## config.mk

```make
export PLATFORM = asap7
export DESIGN_NAME = fmdll_lock_ctrl
export DESIGN_NICKNAME = d
export VERILOG_FILES = /design/src/rtl/fmdll_lock_ctrl.sv
export SDC_FILE = /design/constraint.sdc
export NUM_CORES = 1
export LEC_CHECK = 0
export BUFFER_PORTS_ARGS = -buffer_cell BUFx2_ASAP7_75t_R
export CORE_MARGIN = 1
export CORE_UTILIZATION = 45
export CORNER = BC
export CTS_BUF_LIST = BUFx4_ASAP7_75t_R
export CTS_CLUSTER_DIAMETER = 5
export CTS_CLUSTER_SIZE = 24
export DETAILED_ROUTE_END_ITERATION = 8
export GPL_ROUTABILITY_DRIVEN = 0
export PLACE_DENSITY = 0.62
export REMOVE_ABC_BUFFERS = 1
export SLEW_MARGIN = 20
export SYNTH_ARGS = -nofsm -noshare
export SYNTH_HDL_FRONTEND = slang
export SYNTH_SLANG_ARGS = --single-unit
export TNS_END_PERCENT = 30
```

## constraint.sdc

```tcl
# times in ps, capacitances in fF
create_clock -name clk -period 290 [get_ports clk]
set_clock_uncertainty 20 [all_clocks]
set_input_delay 43.5 -clock clk [delete_from_list [all_inputs] [get_ports clk]]
set_output_delay 43.5 -clock clk [all_outputs]
set_load 1 [all_outputs]
```

## src/rtl/fmdll_lock_ctrl.sv

```systemverilog
// Lock controller for the frequency-multiplying DLL: SAR acquisition of the DCDL
// code, +/-1 tracking with periodic clk_ext re-injection, lock/loss detection and hold.
module fmdll_lock_ctrl #(
  parameter int CODE_W   = 10,
  parameter int M_W      = 2,
  parameter int LOCK_CNT = 8,
  parameter int LOSS_CNT = 4
) (
  input  logic              clk,
  input  logic              rst_n,
  input  logic              en,
  input  logic              hold_req,
  input  logic [M_W-1:0]    m_div,
  input  logic              pd_valid,
  input  logic              pd_late,
  output logic [CODE_W-1:0] code,
  output logic [1:0]        sel,
  output logic              locked,
  output logic              lock_lost,
  output logic [1:0]        state
);

  localparam int IDX_W = $clog2(CODE_W);
  localparam int REV_W = $clog2(LOCK_CNT + 1);
  localparam int RUN_W = $clog2(LOSS_CNT + 1);

  localparam logic [CODE_W-1:0] CODE_MID = {1'b1, {(CODE_W-1){1'b0}}};
  localparam logic [IDX_W-1:0]  IDX_TOP  = IDX_W'(CODE_W - 1);
  localparam logic [REV_W-1:0]  REV_MAX  = REV_W'(LOCK_CNT);
  localparam logic [RUN_W-1:0]  RUN_MAX  = RUN_W'(LOSS_CNT);

  typedef enum logic [1:0] {
    S_IDLE  = 2'b00,
    S_SAR   = 2'b01,
    S_TRACK = 2'b10,
    S_HOLD  = 2'b11
  } state_e;

  typedef enum logic [1:0] {
    SEL_RECIRC = 2'b00,
    SEL_INJECT = 2'b01,
    SEL_GATE   = 2'b10
  } sel_e;

  state_e            state_q, state_d;
  logic [CODE_W-1:0] code_q, code_d;
  sel_e              sel_q, sel_d;
  logic              locked_q, locked_d;
  logic              lost_q, lost_d;
  logic [IDX_W-1:0]  idx_q, idx_d;
  logic [M_W-1:0]    cnt_q, cnt_d;
  logic [REV_W-1:0]  rev_q, rev_d;
  logic [RUN_W-1:0]  run_q, run_d;
  logic              dir_q, dir_d;     // direction of the previous tracking step (1 = late)
  logic              first_q, first_d; // next tracking step only records its direction

  logic [REV_W-1:0]  rev_inc;
  logic [RUN_W-1:0]  run_inc;

  assign rev_inc = (rev_q == REV_MAX) ? REV_MAX : rev_q + 1'b1;
  assign run_inc = (run_q == RUN_MAX) ? RUN_MAX : run_q + 1'b1;

  always_comb begin
    // NOTE: every next-state signal takes its hold value first so no path infers a latch.
    state_d  = state_q;
    code_d   = code_q;
    locked_d = locked_q;
    lost_d   = 1'b0;
    idx_d    = idx_q;
    cnt_d    = cnt_q;
    rev_d    = rev_q;
    run_d    = run_q;
    dir_d    = dir_q;
    first_d  = first_q;

    if (!en) begin
      state_d  = S_IDLE;
      code_d   = CODE_MID;
      locked_d = 1'b0;
      idx_d    = IDX_TOP;
      cnt_d    = '0;
      rev_d    = '0;
      run_d    = '0;
      dir_d    = 1'b0;
      first_d  = 1'b1;
    end else begin
      unique case (state_q)
        S_IDLE: begin
          state_d = S_SAR;
          code_d  = CODE_MID;
          idx_d   = IDX_TOP;
        end
        S_SAR: begin
          if (hold_req) begin
            state_d = S_HOLD;
          end else if (pd_valid) begin
            if (pd_late) code_d[idx_q] = 1'b0;
            if (idx_q != '0) begin
              code_d[idx_q - 1'b1] = 1'b1;
              idx_d = idx_q - 1'b1;
            end else begin
              state_d = S_TRACK;
              cnt_d   = '0;
              first_d = 1'b1;
            end
          end
        end
        S_TRACK: begin
          if (hold_req) begin
            state_d = S_HOLD;
          end else begin
            cnt_d = (cnt_q >= m_div) ? '0 : cnt_q + 1'b1;
            if (pd_valid) begin
              if (pd_late) code_d = (code_q == '0) ? code_q : code_q - 1'b1;
              else         code_d = (code_q == '1) ? code_q : code_q + 1'b1;
              dir_d = pd_late;
              if (first_q) begin
                first_d = 1'b0;
              end else if (pd_late != dir_q) begin
                rev_d = rev_inc;
                run_d = RUN_W'(1);
                if (rev_inc == REV_MAX) locked_d = 1'b1;
              end else begin
                run_d = run_inc;
                rev_d = '0;
                // A long one-sided run only matters once lock has been declared.
                if (run_inc == RUN_MAX && locked_q) begin
                  state_d  = S_SAR;
                  code_d   = CODE_MID;
                  idx_d    = IDX_TOP;
                  locked_d = 1'b0;
                  lost_d   = 1'b1;
                  cnt_d    = '0;
                  rev_d    = '0;
                  run_d    = '0;
                  dir_d    = 1'b0;
                  first_d  = 1'b1;
                end
              end
            end
          end
        end
        S_HOLD: begin
          if (!hold_req) begin
            state_d = S_TRACK;
            cnt_d   = '0;
            first_d = 1'b1;
          end
        end
        default: state_d = S_IDLE;
      endcase
    end

    // The mux select is derived from the next state so it registers alongside it.
    unique case (state_d)
      S_TRACK: sel_d = (cnt_d == '0) ? SEL_INJECT : SEL_RECIRC;
      S_HOLD:  sel_d = SEL_GATE;
      default: sel_d = SEL_INJECT;
    endcase
  end

  always_ff @(posedge clk) begin
    // NOTE: state registers use non-blocking assignments so every flop samples pre-edge values.
    if (!rst_n) begin
      state_q  <= S_IDLE;
      code_q   <= CODE_MID;
      sel_q    <= SEL_INJECT;
      locked_q <= 1'b0;
      lost_q   <= 1'b0;
      idx_q    <= '0;
      cnt_q    <= '0;
      rev_q    <= '0;
      run_q    <= '0;
      dir_q    <= 1'b0;
      first_q  <= 1'b1;
    end else begin
      state_q  <= state_d;
      code_q   <= code_d;
      sel_q    <= sel_d;
      locked_q <= locked_d;
      lost_q   <= lost_d;
      idx_q    <= idx_d;
      cnt_q    <= cnt_d;
      rev_q    <= rev_d;
      run_q    <= run_d;
      dir_q    <= dir_d;
      first_q  <= first_d;
    end
  end

  assign code      = code_q;
  assign sel       = sel_q;
  assign locked    = locked_q;
  assign lock_lost = lost_q;
  assign state     = state_q;

endmodule

```

Word-level counts from Yosys, hierarchy flattened --
Cells that the tools add are included. Widths: inputs -> output; s select.
Operators by class: $add $sub $neg 6, order comparisons 5, eq/ne operators 31, muxes and demuxes 77, bitwise operators 9, reductions and logical operators 19
Operators by type and width (number):
- $mux 10 | 16
- $mux 4 | 11
- $mux 2 | 21
- $pmux 10 s3 | 1
- $ne 3x3->1 const B | 8
- $ne 2x2->1 const B | 10
- $mux 1 | 18
- $reduce_and 9->1 | 2
- $pmux 4 s3 | 1
- $add 10x1->10 const B | 1
- $and 10x10->10 | 1
- $eq 10x10->1 const B | 1
- $logic_not 10->1 | 1
- $lt 4x5->1 const B | 2
- $not 10->10 | 1
- $or 10x10->10 | 1
- $sub 10x1->10 const B | 1
- $mux 3 | 3
- $demux 1 s4 | 2
- $eq 2x2->1 const B | 4
- $eq 4x4->1 const B | 2
- $ge 4x1->1 const B | 2
- $pmux 2 s4 | 1
- $reduce_and 7->1 | 1
- 25 further kinds | 35
Word-level totals: register bits 31, bits of input ports 8, output and inout port bits 16, word-level logic and storage cells 159

Logic depth before layout (Yosys ltp) --
depth after elaboration 16, gate-level depth with buffers 8, mapped depth without buffers 6

Worst setup path before layout --
No wires, ideal clock.
path kind register to register, from register code_q[3] (netlist: code[3]), to register code_q[4] (netlist: code[4]), setup time 15.0 ps, arrival 182.9 ps, data required time 255.0 ps, path slack 72.1 ps, stages on the path, launching flop included 9, buffers on the path 2, period minus slack after synthesis 217.9 ps, path through DFFHQNx1 -> BUFx6f -> OR4x1 -> BUFx6f -> OA31x2 -> AO32x1 -> OR3x1 -> AOI21x1 -> OA21x2
Between the ends: longest elaborated chain between the ends 9, elaborated cells between the ends (all ways) 13, those cells by class 2 x add/sub; 1 x eq/ne; 9 x mux; 1 x reduce/logical
RTL lines:
- start: declaration | RTL line 46 | logic [CODE_W-1:0] code_q, code_d;
- start signal: assignment | RTL line 178 | code_q <= code_d;
- $add 10x1->10 (tied with other cells) | RTL line 115 | else code_d = (code_q == '1) ? code_q : code_q + 1'b1;
- $mux 10 (on tied branches) | RTL line 115, 114
- $mux 10 * | RTL line 114 | if (pd_late) code_d = (code_q == '0) ? code_q : code_q - 1'b1;
- $mux 10 | RTL line 127 | if (run_inc == RUN_MAX && locked_q) begin
- $mux 10 | RTL line 119 | end else if (pd_late != dir_q) begin
- $mux 10 * | RTL line 117 | if (first_q) begin
- $mux 10 * | RTL line 113 | if (pd_valid) begin
- $mux 10 * | RTL line 109 | if (hold_req) begin
- $pmux 10 s3 * | RTL line 87 | unique case (state_q)
Mark *: on every way between the ends. The rest lies on a longest branch, timed or not. The select of a mux whose other input is x is not followed. A chain may end at the register's enable or synchronous reset.

Final worst setup path --
from register code_q[1] (netlist: code[1]), to register code_q[4] (netlist: code[4])
The elaborated chain is that of the path after synthesis.

==> reports/results.tsv <==
stage	metric	value	unit
sta	relative slew slack	0.6992	
setup_path	CP Class	reg -> reg	
clock_tree	CTS H-Tree Depth	2	
synthesis	yosys warns	1	
route	Routed WL per cell	1.932	um
setup_path	crit-path cells	OR4x1 -> OA31x2 -> AO32x1 -> OR3x1 -> AOI21x1 -> OA21x2	
sta	fin worst setup slack	52.31	ps
setup_path	worst-path fanout max	9	
global_route	global-route wire length before repair	1239	um
sta	Max Clk Rate	4207	MHz
synthesis	post-synthesis sequential area ratio	0.2436	
route	Detail Route Antenna Nets	0	
floorplan	Die Y	11.08	um
route	WL final	763	um
clock_tree	post-CTS sizing	0	
synthesis	area leader, netlist	DFFHQNx1	
synthesis	top_reg_cell synth	DFFHQNx1	
clock_tree	CTS tree	built	
floorplan	Starting Density	0.4618	
floorplan	io pins	24	
setup_path	CP Buf/Inv Count	0	
global_route	largest net degree at the start of global routing	19	
global_route	vias in the first global route	2639	
floorplan	Die ar.	122.8	um2
worst_hold_path	Hold WC Path Type	in -> reg	
setup_path	CP Capture Type	flip-flop	
sta	Worst-Margin Slew	96.24	ps
finish	Final #Nets	336	
synthesis	post-synth cell types	42	
synthesis	Area contributors post-synth	DFFHQNx1 24%, AO21x1 7.5%, AOI21x1 5.7%, OA21x2 5.2%, NAND2x1 5.0%	
clock_tree	clock-pin slew on the worst setup and hold paths	16	ps
setup_path	Crit path largest cell delay	57	ps
run_status	status	complete, no violations	
route	routed vias	3003	
sta	RSZ-0062 raised after global routing	false	
synthesis	Synth Instances	316	
route	number of detailed-route iterations in the first pass	2	
route	M2 wire length	315	um
clock_tree	Clock Path Buffers	2	
finish	synthesis-to-finish area growth	6.641	%
route	top sig layer	M5	
sta	Final Hold Slack	4.723	ps
setup_path	Slowest-stage cell, CP	DFFHQNx1	
synthesis	post-synth top area share	0.2436	
job	Max-Cap Viols	0	
synthesis	Cell Area, Synth	37.11	um2
synthesis	asr flop ratio synth	0	
synthesis	Synth top cells by count	32 x AO21x1, 32 x INVx1, 31 x DFFHQNx1, 21 x NAND2x1, 20 x AND2x2	
sta	Tmin final	237.7	ps
route	wire length on M4	68	um
sta	final setup vio count	0	
route	DRC	0	
global_route	Global Route Usage Sum	0.07556	
finish	antenna cells	0	
setup_path	Worst Path Required	303	ps
placed_design	post-DP HPWL	568.4	um
floorplan	core area	80.35	um2
pwr	VDD IR max	2.778	mV
finish	fraction of final layout cells sized beyond drive strength 1	0.3465	
route	vias per inst	7.603	
floorplan	Die Width	11.08	um
pwr	power per cell area	9266	nW/um2
clock_tree	clk sink count	31	
clock_tree	Worst-Skew Late Latency	41	ps
clock_tree	clk root buf	BUFx4	
setup_path	CP Launch Type	flip-flop	
synthesis	synthesized flop and latch total	31	
placed_design	pre-CTS setup slack	51.07	ps
floorplan	row cnt	33	
global_route	grt total ovfl	0	
sta	TNS Setup	0	ps
pwr	leakage	25.78	nW
sta	Final period util	0.8196	
sta	Hold Vio Cnt, Final	0	
setup_path	Crit path arrival time	251	ps
synthesis	Syn Area/Cell	0.1174	um2
placed_design	port bufs	23	
setup_path	CP delay by family, top	compound AO/OA/AOI/OAI gates	
sta	Final Max Slew Viols	0	
clock_tree	CTS Buf Count	5	
route	1st-iter DRT viols	102	
route	M3 routed WL	361	um
==> metrics by stage <==
step | util | cell area (um2) | cells | total power [mW]
5_1_grt | 0.4925 | 39.57 | 395 | 0.3756
4_1_cts | 0.4925 | 39.57 | 395 | 0.3676
3_3_place_gp | 0.4819 | 38.72 | 386 | 0.2550
3_5_place_dp | 0.4819 | 38.72 | 386 | 0.2545
2_1_floorplan | - | 34.86 | 294 | 0.2385
6_report | 0.4925 | 39.57 | 395 | 0.3667
==> kinds of logic after synthesis <==
family,synth area share
and+or+nand+nor,0.2900
AOI/OAI and AO/OA,0.3328
buffers and inverters,0.1045
DFF,0.2436
xor gates and xnor gates,0.02200
adders and majority gates,0.007073
==> per-layer routing <==
metal / vias up / track usage
M1: 1167 / -
M2: 1617 / 0.1875
M3: 193 / 0.1439
M4: 26 / 0.02201
M5: 0 / 0.01399
M6: 0 / 0
M7: - / 0
==> final timing paths <==
| path | from | to | slack, ps | cells past startpoint |
|---|---|---|---|---|
| max reg2reg | code[1] | code[4] | 52 | 6 |
| max | code[1] | code[4] | 52 | 6 |
| min reg2reg | rev_q[2] | rev_q[2] | 29 | 2 |
| min | pd_valid | sel[0] | 5 | 3 |
==> state kept, by name, indices dropped and copies added (netlist names) <==
register   cells
idx_q          4
code          10
first_q        1
dir_q          1
cnt_q          2
locked         1
run_q          3
rev_q          4
lock_lost      1
sel            2
state          2
==> tightest hold or removal path: cells and delay by family <==
family	cells	cell delay, ps
buf+inv	1	16
compound gates	2	18
==> cells in the final DEF, fill, tap and decap left out, types with 5 or more instances in the layout <==
cell and n:
AND2x2 20, INVx1 32, AOI21x1 18, AO21x1 32, OA211x2 11, BUFx2 24, AND4x1 6, OR3x1 18
DFFHQNx1 31, AO32x1 9, AND3x1 12, AO221x1 5, NAND2x1 21, BUFx4 7, OA21x2 19, OR4x1 6
NOR2x1 7
==> cell type report <==
| class | count | area, um2 |
|---|---|---|
| clock buffer | 7 | 0.7144 |
| clock inverter | 1 | 0.05832 |
| fill | 452 | 40.78 |
| inverter | 35 | 1.633 |
| multi-input combinational | 228 | 24.19 |
| sequential | 31 | 9.040 |
| tap | 66 | 1.925 |
| timing repair buffer | 27 | 2.012 |
==> what timing repair did <==
item	4_1_cts	5_1_grt
setup buffers	0	0
endpoints found under the hold margin	1	0
hold buffers	1	0
==> where the power goes <==
group	internal [mW]	total (mW)	switching (mW)
clock network	0.0585	0.117	0.0582
logic	0.0369	0.0787	0.0417
registers	0.165	0.171	0.00673
Note: power is estimated with default switching activity, not from simulation.
